`src/rtl/dtw_pkg.sv`:
```
// Shared DTW result-stream definitions.
// Used by both the core's writer side and the result reader.
package dtw_pkg;

  localparam int W_QID     = 0;
  localparam int W_POS     = 1;
  localparam int W_MIN     = 2;
  localparam int REC_WORDS = 3;

  typedef enum logic [2:0] {
    IDLE,
    RD_QID,
    RD_POS,
    RD_MIN,
    CHECK,
    EMIT
  } state_e;

  typedef struct packed {
    logic [31:0] qid;
    logic [31:0] pos;
    logic [15:0] minval;
  } res_rec_t;

endpackage

```
`src/rtl/dtw_result_reader_if.sv`:
```
// Result FIFO read port plus downstream record handshake.
// master = reader, slave = FIFO/downstream side.
interface dtw_result_reader_if #(
  parameter int WIDTH = 16
);
  logic             fifo_rden;
  logic             fifo_empty;
  logic [31:0]      fifo_data;
  logic             res_valid;
  logic             res_ready;
  logic [31:0]      res_qid;
  logic [31:0]      res_pos;
  logic [WIDTH-1:0] res_minval;

  modport master (
    output fifo_rden, res_valid,
    output res_qid, res_pos, res_minval,
    input  fifo_empty, fifo_data, res_ready
  );

  modport slave (
    input  fifo_rden, res_valid,
    input  res_qid, res_pos, res_minval,
    output fifo_empty, fifo_data, res_ready
  );
endinterface

```
`src/rtl/dtw_result_best.sv`:
```
// Lowest-score tracker; an update in the clear cycle still
// lands, so the emitted record becomes the new best.
module dtw_result_best
  import dtw_pkg::*;
#(
  parameter int WIDTH = 16
) (
  input  logic             clk,
  input  logic             rst,
  input  logic             clear,
  input  logic             upd,
  input  res_rec_t         rec,
  output logic             best_valid,
  output logic [31:0]      best_qid,
  output logic [31:0]      best_pos,
  output logic [WIDTH-1:0] best_minval
);

  logic     valid_q, valid_d;
  res_rec_t best_q, best_d;
  logic     take;

  always_comb begin
    valid_d = valid_q;
    best_d  = best_q;
    take    = upd && (!valid_q || clear ||
              rec.minval < best_q.minval);
    if (clear) begin
      valid_d = 1'b0;
      best_d  = '0;
    end
    if (take) begin
      valid_d = 1'b1;
      best_d  = rec;
    end
  end

  always_ff @(posedge clk) begin
    if (rst) begin
      valid_q <= 1'b0;
      best_q  <= '0;
    end else begin
      valid_q <= valid_d;
      best_q  <= best_d;
    end
  end

  assign best_valid  = valid_q;
  assign best_qid    = best_q.qid;
  assign best_pos    = best_q.pos;
  assign best_minval = best_q.minval[WIDTH-1:0];

endmodule

```
`src/rtl/dtw_result_reader.sv`:
```
// Drains qid/pos/min triples from the DTW result FIFO, emits
// records downstream and keeps host-visible statistics.
module dtw_result_reader
  import dtw_pkg::*;
#(
  parameter int WIDTH     = 16,
  parameter int CNT_WIDTH = 32
) (
  input  logic                 clk,
  input  logic                 rst,
  input  logic                 enable,
  input  logic                 clear,
  dtw_result_reader_if.master  bus,
  output logic                 best_valid,
  output logic [31:0]          best_qid,
  output logic [31:0]          best_pos,
  output logic [WIDTH-1:0]     best_minval,
  output logic [CNT_WIDTH-1:0] n_results,
  output logic [CNT_WIDTH-1:0] n_errors,
  output logic                 frame_err
);

  state_e               state_q, state_d;
  logic                 rden_q, rden_d;
  logic                 pend_q, pend_d;
  logic [31:0]          qid_q, qid_d;
  logic [31:0]          pos_q, pos_d;
  logic [31:0]          raw_q, raw_d;
  logic [CNT_WIDTH-1:0] nres_q, nres_d;
  logic [CNT_WIDTH-1:0] nerr_q, nerr_d;
  logic                 ferr_q, ferr_d;
  logic                 hs, err, rd_st;
  res_rec_t             rec;

  always_comb begin
    state_d = state_q;
    qid_d   = qid_q;
    pos_d   = pos_q;
    raw_d   = raw_q;
    hs      = 1'b0;
    err     = 1'b0;
    unique case (state_q)
      IDLE:   if (enable) state_d = RD_QID;
      RD_QID: if (pend_q) begin
        qid_d   = bus.fifo_data;
        state_d = RD_POS;
      end
      RD_POS: if (pend_q) begin
        pos_d   = bus.fifo_data;
        state_d = RD_MIN;
      end
      RD_MIN: if (pend_q) begin
        raw_d   = bus.fifo_data;
        state_d = CHECK;
      end
      CHECK: begin
        err     = |raw_q[31:WIDTH];
        state_d = err ? IDLE : EMIT;
      end
      EMIT: if (bus.res_ready) begin
        hs      = 1'b1;
        state_d = IDLE;
      end
      default: state_d = IDLE;
    endcase
    // one outstanding read; next read may issue in the capture cycle
    rd_st  = state_d inside {RD_QID, RD_POS, RD_MIN};
    rden_d = rd_st && !rden_q && !bus.fifo_empty;
    pend_d = rden_q && !bus.fifo_empty;
  end

  always_comb begin
    nres_d = clear ? '0 : nres_q;
    nerr_d = clear ? '0 : nerr_q;
    ferr_d = clear ? 1'b0 : ferr_q;
    if (hs) nres_d = nres_d + CNT_WIDTH'(1);
    if (err) begin
      nerr_d = nerr_d + CNT_WIDTH'(1);
      ferr_d = 1'b1;
    end
  end

  always_ff @(posedge clk) begin
    if (rst) begin
      state_q <= IDLE;
      rden_q  <= 1'b0;
      pend_q  <= 1'b0;
      qid_q   <= '0;
      pos_q   <= '0;
      raw_q   <= '0;
      nres_q  <= '0;
      nerr_q  <= '0;
      ferr_q  <= 1'b0;
    end else begin
      state_q <= state_d;
      rden_q  <= rden_d;
      pend_q  <= pend_d;
      qid_q   <= qid_d;
      pos_q   <= pos_d;
      raw_q   <= raw_d;
      nres_q  <= nres_d;
      nerr_q  <= nerr_d;
      ferr_q  <= ferr_d;
    end
  end

  always_comb begin
    rec        = '0;
    rec.qid    = qid_q;
    rec.pos    = pos_q;
    rec.minval[WIDTH-1:0] = raw_q[WIDTH-1:0];
  end

  dtw_result_best #(.WIDTH(WIDTH)) u_best (
    .clk         (clk),
    .rst         (rst),
    .clear       (clear),
    .upd         (hs),
    .rec         (rec),
    .best_valid  (best_valid),
    .best_qid    (best_qid),
    .best_pos    (best_pos),
    .best_minval (best_minval)
  );

  assign bus.fifo_rden  = rden_q;
  assign bus.res_valid  = (state_q == EMIT);
  assign bus.res_qid    = qid_q;
  assign bus.res_pos    = pos_q;
  assign bus.res_minval = raw_q[WIDTH-1:0];
  assign n_results      = nres_q;
  assign n_errors       = nerr_q;
  assign frame_err      = ferr_q;

endmodule

```
`src/flat_wrapper.sv`:
```
// flat-port wrapper written by rule: the top's interface ports become plain ports
module dtw_result_reader_flat import dtw_pkg::*;
#(
  parameter int WIDTH     = 16,
  parameter int CNT_WIDTH = 32
)
  (clk, rst, enable, clear, best_valid, best_qid, best_pos, best_minval, n_results, n_errors, frame_err, bus_fifo_rden, bus_res_valid, bus_res_qid, bus_res_pos, bus_res_minval, bus_fifo_empty, bus_fifo_data, bus_res_ready);
  dtw_result_reader_if #(.WIDTH(WIDTH)) bus_i ();
  input  logic clk;
  input  logic rst;
  input  logic enable;
  input  logic clear;
  output logic best_valid;
  output logic [31:0] best_qid;
  output logic [31:0] best_pos;
  output logic [WIDTH-1:0] best_minval;
  output logic [CNT_WIDTH-1:0] n_results;
  output logic [CNT_WIDTH-1:0] n_errors;
  output logic frame_err;
  output wire logic [$bits(bus_i.fifo_rden)-1:0] bus_fifo_rden;
  output wire logic [$bits(bus_i.res_valid)-1:0] bus_res_valid;
  output wire logic [$bits(bus_i.res_qid)-1:0] bus_res_qid;
  output wire logic [$bits(bus_i.res_pos)-1:0] bus_res_pos;
  output wire logic [$bits(bus_i.res_minval)-1:0] bus_res_minval;
  input wire logic [$bits(bus_i.fifo_empty)-1:0] bus_fifo_empty;
  input wire logic [$bits(bus_i.fifo_data)-1:0] bus_fifo_data;
  input wire logic [$bits(bus_i.res_ready)-1:0] bus_res_ready;
  assign bus_fifo_rden = bus_i.fifo_rden;
  assign bus_res_valid = bus_i.res_valid;
  assign bus_res_qid = bus_i.res_qid;
  assign bus_res_pos = bus_i.res_pos;
  assign bus_res_minval = bus_i.res_minval;
  assign bus_i.fifo_empty = bus_fifo_empty;
  assign bus_i.fifo_data = bus_fifo_data;
  assign bus_i.res_ready = bus_res_ready;
  dtw_result_reader #(.WIDTH(WIDTH), .CNT_WIDTH(CNT_WIDTH)) u_core (.clk(clk), .rst(rst), .enable(enable), .clear(clear), .bus(bus_i), .best_valid(best_valid), .best_qid(best_qid), .best_pos(best_pos), .best_minval(best_minval), .n_results(n_results), .n_errors(n_errors), .frame_err(frame_err));
endmodule
```
`config.mk`:
```
export PLATFORM = ihp-sg13g2
export DESIGN_NAME = dtw_result_reader_flat
export DESIGN_NICKNAME = d
export VERILOG_FILES = /design/src/rtl/dtw_pkg.sv /design/src/rtl/dtw_result_reader_if.sv /design/src/rtl/dtw_result_best.sv /design/src/rtl/dtw_result_reader.sv /design/src/flat_wrapper.sv
export SDC_FILE = /design/constraint.sdc
export NUM_CORES = 1
export LEC_CHECK = 0
export CAP_MARGIN = 15
export CELL_PAD_IN_SITES_DETAIL_PLACEMENT = 0
export CELL_PAD_IN_SITES_GLOBAL_PLACEMENT = 1
export CORE_ASPECT_RATIO = 1.75
export CORE_MARGIN = 20
export CORE_UTILIZATION = 30
export DETAILED_ROUTE_END_ITERATION = 8
export DONT_BUFFER_PORTS = 1
export GPL_ROUTABILITY_DRIVEN = 0
export PLACE_DENSITY = 0.65
export SLEW_MARGIN = 20
export SYNTH_ARGS = -nofsm -noshare
export SYNTH_HDL_FRONTEND = slang
export SYNTH_SLANG_ARGS = --single-unit
```
`constraint.sdc`:
```
create_clock -name clk -period 1.93 [get_ports clk]
set_clock_uncertainty 0.05 [all_clocks]
set_input_delay 0.0965 -clock clk [delete_from_list [all_inputs] [get_ports clk]]
set_output_delay 0.0965 -clock clk [all_outputs]
set_load 0.02 [all_outputs]
```
== After elaboration in Yosys (flattened, before gate mapping) ==
Index checks and enable logic that the tools add are counted.
W data, S select, Z words.
Word-level totals
  register bits: 247
  output and inout port bits: 228
  input port bits: 38
  logic and storage cells: 60
Operators by class
  reduce and logical (&&, ||, !) cells: 17
  mux-type cells: 19
  add/subtract/negate cells: 2
  $lt $le $gt $ge: 1
  eq/ne operators: 8
Operators with widths (number)
  $mux W80: 2
  $mux W32: 4
  $add A32 B1 Y32 const B: 2
  $mux W3: 6
  $pmux W3 S6: 1
  $lt A16 B16 Y1: 1
  $reduce_or A16 Y1: 1
  $eq A3 B2 Y1 const B: 4
  $eq A3 B1 Y1 const B: 2
  $eq A3 B3 Y1 const B: 2
  $mux W1: 6
  $reduce_and A2 Y1: 3
  $logic_and A1 B1 Y1: 4
  $reduce_bool A2 Y1: 2
  $logic_not A1 Y1: 3
  $logic_not A3 Y1: 1
  $reduce_bool A3 Y1: 1
  $logic_or A1 B1 Y1: 2

== Depth between registers and ports, before layout ==
Gate-level depths: netlist (run 1).
  word-level depth: 7
  mapped depth: 11
  mapped depth without buffers: 7

== Modules after synthesis ==
A second synthesis (run 1) with hierarchy kept.
Second synthesis, totals
  cell total of the unflattened synthesis: 1710
  area total of the unflattened synthesis: 26345.0 sq um
By module, submodules not included
  dtw_result_reader: cells each 887, seq. area each 8132.1 sq um, area an instance 14640.4 sq um, instances 1
  dtw_result_best: cells each 823, seq. area each 3968.1 sq um, area an instance 11704.6 sq um, instances 1

== Worst setup path after synthesis (run 1) ==
Ideal clock, no wire load.
  path type: register to register
  start: register u_core.nres_q[0] (netlist: u_core.n_results[0])
  end: register u_core.nres_q[27] (netlist: u_core.n_results[27])
  slack: 0.422 ns
  cell stages (with the launch flop): 11
  required time: 1.758 ns
  path buffers: 3
  arrival: 1.336 ns
  setup time: 0.122 ns
  clock period less this slack: 1.508 ns
  path through: dfrbpq_1 nor2b_1 and4_1 buf_8 and4_1 buf_2 and2_1 buf_2 nand4_1 xor2_1 nor2_1
On the way
  longest elaborated chain between the ends: 3
Ends and longest elaborated chain
  from (decl): RTL line dtw_result_reader.sv:29  | logic [CNT_WIDTH-1:0] nres_q, nres_d;
  from (signal assigned): RTL line dtw_result_reader.sv:101  | nres_q <= nres_d;
  $mux W32: RTL line dtw_result_reader.sv:73  | nres_d = clear ? '0 : nres_q;
  $add A32 B1 Y32: RTL line dtw_result_reader.sv:76  | if (hs) nres_d = nres_d + CNT_WIDTH'(1);
  $mux W32: RTL line dtw_result_reader.sv:76
Every way passes these cells.
A chain may end at the register's enable or synchronous reset.

== Worst setup path after layout (run 1) ==
  start: register u_core.state_q[0]
  end: register u_core.nres_q[17] (netlist: u_core.n_results[17])
On the way
  longest elaborated chain between the ends: 3
Ends and longest elaborated chain
  from (decl): RTL line dtw_result_reader.sv:23  | state_e state_q, state_d;
  from (signal assigned): RTL line dtw_result_reader.sv:95  | state_q <= state_d;
  $eq A3 B3 Y1: RTL line dtw_result_reader.sv:42  | unique case (state_q)
  $mux W1: RTL line dtw_result_reader.sv:42
  $mux W32: RTL line dtw_result_reader.sv:76
Every way passes these cells.

==> reports/metrics.csv, run 1 <==
metric;value;unit
number of nets in the layout;1649;
worst min-delay path startpoint;rst;
leakage power summed over all cells;2920;nW
slew at the pin closest to its max-slew limit;0.422;ns
clock insertion delay at the later pin of the skew report;0.26;ns
Worst R2R End;u_core.n_results[17];
routed length per placed instance;32.3;um
worst-case headroom to the max-slew limit;0.832;
post-synthesis compound-gate area fraction;0.0521;
TritonCTS Buffers;40;
number of max-fanout violations in the final report;0;
number of sinks driven by the clock tree;247;
floorplan die area;0.0962;mm2
CTS H-tree lvls;3;
main combinational cell family by area after synthesis;simple AND/OR/NAND/NOR gates;
worst setup timing slack at the placement stage;0.204;ns
GR Util All Layers;0.0701;
type of the worst setup path;reg2reg;
Seq/Total Area, Yosys;0.559;
final critical-path setup slack;0.114;ns
element type at the critical path end;flip-flop;
width of the die;243;um
residual antenna-violating net count after detailed routing;0;
relative area change from synthesis to final layout;21.5;%
first-pass GRT wire length;74700;um
highest achievable clock rate;0.551;GHz
Worst Path Required;2.02;ns
TritonCTS clock tree;built;
fillers;4533;
post-synth top area cell;sg13g2_dfrbpq_1;
Well Taps;0;
Final TNS setup;0;ns
hold depth;1;
1st-pass router iterations;4;
buffer type at the clock tree root;sg13g2_buf_16;
vias in the first global route;9186;
hold slack;-0.103;ns
warnings from Yosys;1;
share of final-layout standard cells stronger than drive strength 1;0.0441;
period utilisation layout;0.941;
gr ovfl total;0;
Synth area leaders;sg13g2_dfrbpq_1, sg13g2_nand2_1, sg13g2_mux2_1;
detailed placer's ending HPWL;38600;um
core area;0.0712;mm2
dominant cell by count in the synthesized netlist;sg13g2_dfrbpq_1;
power density cells;451;mW/mm2
area share of and/or/nand/nor cells after synthesis;0.232;
total power after layout;0.0119;W
XOR/XNOR Fraction of Synth Area;0.0409;
share of synthesized area spent on multiplexers;0.0687;
ratio of routed vias to standard cells;5.42;
shortest clock period the worst path allows after layout;1.82;ns
Avg Synthesized Cell Area;17.4;um2
total area of sequential cells;0.0121;mm2
worst ir drop on vdd;16.4;mV
initial core utilization;0.304;
failing checks;negative hold slack;
Post-Syn Instances;1247;
number of distinct library cells after synthesis;33;
end point of the worst hold path;u_core.raw_q[12];
Post-synth top flop;sg13g2_dfrbpq_1;
outcome;finished, violations left;
final WL;52000;um
final hold violation count;73;
clock transition at the registers of the reported paths;0.03;ns
via count;8738;
die height;395;um
Post-CTS Repair Setup Buffers;0;
kind of path behind the tightest hold check;in2reg;
post-route DRC violation count;0;
number of max-cap violations;0;
crit-path max FO;5;
number of antenna repair diodes;0;
num ports;266;
cell count of the worst reg-to-reg path;8;
setup repair after global routing missed its margin;no;
final-report max-slew violation count;0;
Synth top area share;0.559;
flop2flop setup slack;0.11;ns
final setup violation count;0;
iteration-0 DRC count of the detailed router;234;
number of buffer cells added on primary ports;0;
number of rows in the core area;93;
Setup crit start kind;flip-flop;
Worst Setup SP;u_core.state_q[0];
CP Data Arrival Time;1.90;ns
list of most frequent post-synthesis cells;sg13g2_dfrbpq_1, sg13g2_nand2_1, sg13g2_a21oi_1;
pin count of the biggest net entering global routing;141;
number of buffers on the longest clock path;3;
start of the worst register-to-register path;u_core.state_q[0];
synthesis-stage register bit count;247;
multi-input combinational cell area;0.00854;mm2
cell area after synthesis;0.0217;mm2
initial antenna violation count;0;
## cells by family after synthesis
group | after synthesis
AOI/OAI and AO/OA | 122
muxes | 82
DFF | 247
and+or+nand+nor | 600
other | 1
buffers and inverters | 134
xor gates and xnor gates | 61
## metal layers
layer	global-route usage	up-vias	routed length, um	share of wire
Metal4	0	4	428	0.0082
Metal3	0.117	78	24300	0.47
Metal1	-	4729	-	-
Metal2	0.169	3927	27300	0.52
Metal5	0	-	6	0.00012
## how the worst max path moves through the flow
stage	endpoint	slack, ns
after floorplan	u_core.n_results[27]	0.42
after global placement	u_core.u_best.best_qid[30]	0.23
after detailed placement	u_core.n_results[29]	0.20
after CTS	u_core.n_results[17]	0.05
after global routing	u_core.n_results[17]	0.005
final	u_core.n_results[17]	0.11
## report_power, final
group / switching [W] / total, W / internal [W]
sequential: 0.00000869 / 0.00695 / 0.00695
clock: 0.00161 / 0.00471 / 0.00309
combinational: 0.000144 / 0.000216 / 0.0000719
total: 0.00176 / 0.0119 / 0.0101
## timing repair
action                                 4_1_cts  5_1_grt
setup endpoints to repair                    0       26
hold buffers                                57        0
gates resized for setup                      0        3
endpoints found under the hold margin      124        0
## through the flow
stage / area [um2] / cells / hold WS [ns] / util
after floorplan: 23400 / 1493 / 0.105 / -
after global placement: 23400 / 1500 / 0.108 / 0.329
after detailed placement: 23400 / 1500 / 0.117 / 0.329
after CTS: 26200 / 1599 / 0.000154 / 0.368
after global routing: 26300 / 1611 / 0.00529 / 0.370
final: 26300 / 1611 / -0.103 / 0.370
## critical path, stage by stage, from the launching register on
cell and delay [ns]:
sg13g2_dfrbpq_1 0.21, sg13g2_nor2b_2 0.18, sg13g2_and4_1 0.28, sg13g2_and4_1 0.26, sg13g2_and2_1 0.17, sg13g2_nor3_1 0.05
sg13g2_dlygate4sd3_1 0.38, sg13g2_a21oi_1 0.07, sg13g2_nor2_1 0.04
## placed cells by master, fill, tap and decap left out, types with 28 or more instances in the layout
cell / count
sg13g2_dfrbpq_1: 247
sg13g2_tiehi: 247
sg13g2_nand2_1: 219
sg13g2_a21oi_1: 109
sg13g2_buf_1: 101
sg13g2_nor2b_1: 94
sg13g2_nor2_1: 92
sg13g2_and2_1: 84
sg13g2_mux2_1: 82
sg13g2_dlygate4sd3_1: 56
sg13g2_buf_16: 41
sg13g2_xnor2_1: 33
sg13g2_inv_1: 30
sg13g2_xor2_1: 28
## final cells by class
type                    instances  area share
tie cells                     247      0.0681
clock buffers                  41      0.0706
multi-input cells             865       0.324
inverters                      29     0.00600
clock inverters                 1    0.000207
repair buffers                181      0.0713
flip-flops and latches        247       0.460
## registers in the layout (all words and copies together) (netlist names)
register and count:
u_core.u_best.best_minval 16, u_core.u_best.best_valid 1, u_core.u_best.best_pos 32, u_core.state_q 3, u_core.pend_q 1, u_core.n_errors 32, u_core.bus.res_qid 32, u_core.frame_err 1
u_core.n_results 32, u_core.raw_q 32, u_core.bus.fifo_rden 1, u_core.u_best.best_qid 32, u_core.bus.res_pos 32
Note: power is estimated with default switching activity, not from simulation.
==> inputs of run 2 (changes only) <==
--- a/config.mk
+++ b/config.mk
@@ -15,6 +15,7 @@
 export DONT_BUFFER_PORTS = 1
 export GPL_ROUTABILITY_DRIVEN = 0
 export PLACE_DENSITY = 0.65
+export RECOVER_POWER = 100
 export SLEW_MARGIN = 20
 export SYNTH_ARGS = -nofsm -noshare
 export SYNTH_HDL_FRONTEND = slang
==> run 2 against run 1 <==
Compared with the run above:
- die area unchanged
- the run still ends with negative hold slack unresolved
- wire length decreased by 0.10%
- critical path type unchanged
- hold slack about the same
- critical path depth unchanged
- power about the same
- non-clock buffer count unchanged
==> reports/metrics.csv, run 2 (synthesized netlist as in run 1, its figures left out) <==
metric;value;unit;change
outcome;finished, violations left;;
failing checks;negative hold slack;;
clock transition at the registers of the reported paths;0.03;ns;about the same
worst setup timing slack at the placement stage;0.204;ns;unchanged
via count;8708;;-0.34%
setup repair after global routing missed its margin;no;;
clock insertion delay at the later pin of the skew report;0.26;ns;about the same
ratio of routed vias to standard cells;5.41;;-0.34%
Well Taps;0;;unchanged
power density cells;451;mW/mm2;about the same
Post-Place Cells;1500;;unchanged
share of final-layout standard cells stronger than drive strength 1;0.0341;;-0.00993
final critical-path setup slack;0.122;ns;+0.00893 ns
final setup violation count;0;;unchanged
number of max-fanout violations in the final report;0;;unchanged
fillers;4539;;+0.13%
GR Util All Layers;0.0701;;unchanged
post-layout instance count excluding filler cells;1611;;unchanged
TritonCTS Buffers;40;;unchanged
number of rows in the core area;93;;unchanged
final WL;52000;um;-0.10%
CP Data Arrival Time;1.89;ns;about the same
worst ir drop on vdd;16.4;mV;about the same
number of buffer cells added on primary ports;0;;unchanged
number of nets in the layout;1649;;unchanged
Final TNS setup;0;ns;unchanged
highest achievable clock rate;0.553;GHz;+0.49%
slew at the pin closest to its max-slew limit;0.431;ns;+0.00968 ns
final hold violation count;73;;unchanged
detailed placer's ending HPWL;38600;um;unchanged
CTS H-tree lvls;3;;unchanged
buffer type at the clock tree root;sg13g2_buf_16;;
TritonCTS clock tree;built;;
shortest clock period the worst path allows after layout;1.81;ns;-0.00893 ns
leakage power summed over all cells;2920;nW;about the same
first-pass GRT wire length;74700;um;unchanged
number of sinks driven by the clock tree;247;;unchanged
die height;395;um;unchanged
floorplan die area;0.0962;mm2;unchanged
crit-path max FO;6;;+1
kind of path behind the tightest hold check;in2reg;;
Worst Path Required;2.02;ns;about the same
1st-pass router iterations;4;;unchanged
worst-case headroom to the max-slew limit;0.828;;-0.00386
core area;0.0712;mm2;unchanged
post-route DRC violation count;0;;unchanged
period utilisation layout;0.937;;-0.00463
initial core utilization;0.304;;unchanged
num ports;266;;unchanged
number of max-cap violations;0;;unchanged
number of antenna repair diodes;0;;unchanged
pin count of the biggest net entering global routing;141;;unchanged
vias in the first global route;9186;;unchanged
residual antenna-violating net count after detailed routing;0;;unchanged
routed length per placed instance;32.3;um;-0.10%
most frequent cells in the layout;sg13g2_dfrbpq_1, sg13g2_tiehi, sg13g2_nand2_1;;
type of the worst setup path;reg2reg;;
width of the die;243;um;unchanged
iteration-0 DRC count of the detailed router;274;;+17%
final-report max-slew violation count;0;;unchanged
Setup crit start kind;flip-flop;;
initial antenna violation count;0;;unchanged
gr ovfl total;0;;unchanged
hold slack;-0.103;ns;-0.000311 ns
element type at the critical path end;flip-flop;;
relative area change from synthesis to final layout;21.4;%;
number of buffers on the longest clock path;3;;unchanged
[run 2: changes by cell type in the layout (fill, tap and decap cells not counted)]
cell	previous run	this run
sg13g2_and3_1	7	8
sg13g2_and3_2	1	0
sg13g2_buf_1	101	114
sg13g2_buf_2	22	9
sg13g2_nor2_1	92	93
sg13g2_nor2_2	2	1
sg13g2_nor2b_1	94	95
sg13g2_nor2b_2	3	2
[run 2: timing repair]
item                                    CTS  global route
endpoints found under the setup margin    0            26
setup buffers                             0             0
resized for setup                         0             3
hold endpoints to repair                124             0
hold buffers                             57             0
[run 2: final cells by class]
type                       count  area [um2]  area share
clock inverter                 1        5.44    0.000207
timing repair buffer         181        1850      0.0704
clock buffer                  41        1860      0.0707
multi-input combinational    865        8530       0.324
inverter                      29         158     0.00600
tie                          247        1790      0.0682
sequential                   247       12100       0.460
[run 2: per-layer routing]
| layer | part of all wire | routed length (um) | global-route usage | vias up |
|---|---|---|---|---|
| Metal1 | - | - | - | 4724 |
| Metal2 | 0.52 | 27000 | 0.169 | 3890 |
| Metal3 | 0.47 | 24300 | 0.117 | 94 |
| Metal4 | 0.013 | 694 | 0 | 0 |
| Metal5 | 0 | 0 | 0 | - |
[run 2: metrics by stage]
stage / total power, W / util / instance area [um2]
floorplan: 0.00713 / - / 23400
global placement: 0.00712 / 0.329 / 23400
detailed placement: 0.00712 / 0.329 / 23400
CTS: 0.0120 / 0.368 / 26200
global route: 0.0122 / 0.369 / 26300
finish: 0.0119 / 0.369 / 26300
[run 2: critical path: stages (launching register included)]
cell,delay [ns]
sg13g2_dfrbpq_1,0.24
sg13g2_and2_1,0.14
sg13g2_and4_1,0.27
sg13g2_and4_1,0.26
sg13g2_and2_1,0.17
sg13g2_nor3_1,0.05
sg13g2_dlygate4sd3_1,0.38
sg13g2_a21oi_1,0.07
sg13g2_nor2_1,0.04
[run 2: final timing paths]
path	start	to	slack (ns)	cells after the start
max	u_core.state_q[2]	u_core.n_results[17]	0.12	8
max reg2reg	u_core.state_q[2]	u_core.n_results[17]	0.12	8
min	rst	u_core.raw_q[12]	-0.10	1
min reg2reg	u_core.raw_q[30]	u_core.raw_q[30]	0.25	2
[run 2: power by group]
| group | total (W) | internal [W] | switching [W] |
|---|---|---|---|
| logic | 0.000215 | 0.0000717 | 0.000143 |
| registers | 0.00695 | 0.00695 | 0.00000863 |
| clock network | 0.00470 | 0.00309 | 0.00161 |
| total | 0.0119 | 0.0101 | 0.00176 |
==> inputs of run 3 (changes only) <==
--- a/config.mk
+++ b/config.mk
@@ -14,7 +14,7 @@
 export DETAILED_ROUTE_END_ITERATION = 8
 export DONT_BUFFER_PORTS = 1
 export GPL_ROUTABILITY_DRIVEN = 0
-export PLACE_DENSITY = 0.65
+export PLACE_DENSITY = 0.67
 export RECOVER_POWER = 100
 export SLEW_MARGIN = 20
 export SYNTH_ARGS = -nofsm -noshare
==> constraint.sdc (replaced) <==
create_clock -name clk -period 1.57 [get_ports clk]
set_clock_uncertainty 0.05 [all_clocks]
set_input_delay 0.0785 -clock clk [delete_from_list [all_inputs] [get_ports clk]]
set_output_delay 0.0785 -clock clk [all_outputs]
set_load 0.02 [all_outputs]
==> run 3 against run 2 <==
Compared with the run above:
- largest cell class unchanged
- wire length is 0.40% higher
- flip-flop and latch count stayed put
- count of clock-buffer cells in the layout stayed put
- the flow finishes with violations (negative hold slack, max-fanout violations)
==> reports/metrics.csv, run 3 (synthesized netlist as in run 1, its figures left out) <==
metric;value;unit;change
worst ir drop on vdd;13.9;mV;-15%
Final TNS setup;0;ns;unchanged
buffer type at the clock tree root;sg13g2_buf_16;;
core area;0.0712;mm2;unchanged
routed length per placed instance;30.7;um;-5.0%
worst setup timing slack at the placement stage;-0.131;ns;-0.334 ns
final-report max-slew violation count;0;;unchanged
highest achievable clock rate;0.654;GHz;+18%
CP Data Arrival Time;1.62;ns;-0.27 ns
ratio of routed vias to standard cells;5.32;;-1.5%
final hold violation count;49;;-33%
number of max-fanout violations in the final report;3;;+3
number of nets in the layout;1741;;+5.6%
number of buffers on the longest clock path;3;;unchanged
residual antenna-violating net count after detailed routing;0;;unchanged
clock transition at the registers of the reported paths;0.03;ns;about the same
num ports;266;;unchanged
TritonCTS clock tree;built;;
gr ovfl total;0;;unchanged
GR Util All Layers;0.0691;;-0.00100
share of final-layout standard cells stronger than drive strength 1;0.0581;;+0.0240
die height;395;um;unchanged
worst-case headroom to the max-slew limit;0.713;;-0.115
Crit path buffers/inverters;3;;+2
setup repair after global routing missed its margin;yes;;
Worst Path Required;1.66;ns;-0.36 ns
number of sinks driven by the clock tree;247;;unchanged
cell type group with the largest total delay on the critical path;compound AO/OA/AOI/OAI gates;;
fillers;4477;;-1.4%
number of buffer cells added on primary ports;0;;unchanged
iteration-0 DRC count of the detailed router;311;;+14%
detailed placer's ending HPWL;39300;um;+1.8%
power density cells;533;mW/mm2;+18%
initial antenna violation count;0;;unchanged
vias in the first global route;9421;;+2.6%
final WL;52200;um;+0.40%
1st-pass router iterations;4;;unchanged
hold slack;-0.0517;ns;+0.0512 ns
type of the worst setup path;reg2reg;;
number of rows in the core area;93;;unchanged
period utilisation layout;0.974;;+0.0372
final critical-path setup slack;0.0413;ns;-0.0812 ns
width of the die;243;um;unchanged
worst-path cell chain;nor2b_2 -> o21ai_1 -> a21oi_2 -> a21oi_2 -> or3_1 -> a21oi_2 -> buf_8 -> buf_8 -> buf_8 -> mux2_1;;
relative area change from synthesis to final layout;26.5;%;
cell with the largest stage delay on the worst path;sg13g2_or3_1;;
kind of path behind the tightest hold check;in2reg;;
delay contributed by the slowest stage of the critical path;0.20;ns;-0.18 ns
shortest clock period the worst path allows after layout;1.53;ns;-0.279 ns
post-route DRC violation count;0;;unchanged
slew at the pin closest to its max-slew limit;0.720;ns;+0.288 ns
via count;9063;;+4.1%
most frequent cells in the layout;sg13g2_tiehi, sg13g2_dfrbpq_1, sg13g2_nand2_1;;
initial core utilization;0.304;;unchanged
outcome;finished, violations left;;
number of max-cap violations;0;;unchanged
failing checks;negative hold slack, max-fanout violations;;
TritonCTS Buffers;40;;unchanged
Final Core Density;0.385;;+0.0155
CTS H-tree lvls;3;;unchanged
clock insertion delay at the later pin of the skew report;0.27;ns;about the same
leakage power summed over all cells;2870;nW;-1.7%
element type at the critical path end;flip-flop;;
most frequent standard cell in the layout excluding fill and tap cells;sg13g2_tiehi;;
final setup violation count;0;;unchanged
crit-path max FO;8;;+2
first-pass GRT wire length;74300;um;-0.52%
pin count of the biggest net entering global routing;208;;+48%
Well Taps;0;;unchanged
Setup crit start kind;flip-flop;;
number of antenna repair diodes;0;;unchanged
floorplan die area;0.0962;mm2;unchanged
==> run 3: metal layers <==
layer / wire (um) / track usage / vias up
Metal1: - / - / 4900
Metal2: 27700 / 0.168 / 4085
Metal5: 0 / 0 / -
Metal4: 352 / 0 / 0
Metal3: 24100 / 0.114 / 78
==> run 3: final cells by class <==
class / count / area (um2) / share of cell area
flip-flops and latches: 247 / 12100 / 0.442
multi-input cells: 865 / 8600 / 0.314
repair buffers: 273 / 2880 / 0.105
clock buffers: 41 / 1860 / 0.0679
tie cells: 247 / 1790 / 0.0654
inverters: 29 / 158 / 0.00576
clock inverters: 1 / 5.44 / 0.000199
==> run 3: path summary, 6_finish.rpt <==
check	start	cells after the start	slack [ns]	to
worst max-delay path	u_core.u_best.best_minval[0]	10	0.04	u_core.u_best.best_pos[4]
worst min-delay path	rst	1	-0.05	u_core.raw_q[8]
worst max register to register	u_core.u_best.best_minval[0]	10	0.04	u_core.u_best.best_pos[4]
worst min register to register	u_core.raw_q[25]	2	0.25	u_core.raw_q[25]
==> run 3: repair_timing <==
action | 4_1_cts | 5_1_grt
endpoints found under the setup margin | 80 | 103
setup buffers | 2 | 23
resized for setup | 5 | 34
hold buffers | 49 | 9
pin swaps | 6 | 17
hold endpoints to repair | 123 | 27
==> run 3: report_power, final <==
part	internal, W	total (W)	switching (W)
logic	0.0000942	0.000271	0.000177
registers	0.00854	0.00855	0.0000106
clock network	0.00380	0.00579	0.00198
total	0.0124	0.0146	0.00217
==> run 3: per-stage QoR <==
stage | cell area [um2] | std cells | total power (W)
finish | 27400 | 1703 | 0.0146
global route | 27400 | 1703 | 0.0150
CTS | 26900 | 1672 | 0.0147
detailed placement | 24200 | 1579 | 0.00876
global placement | 24200 | 1579 | 0.00876
floorplan | 23400 | 1493 | 0.00877
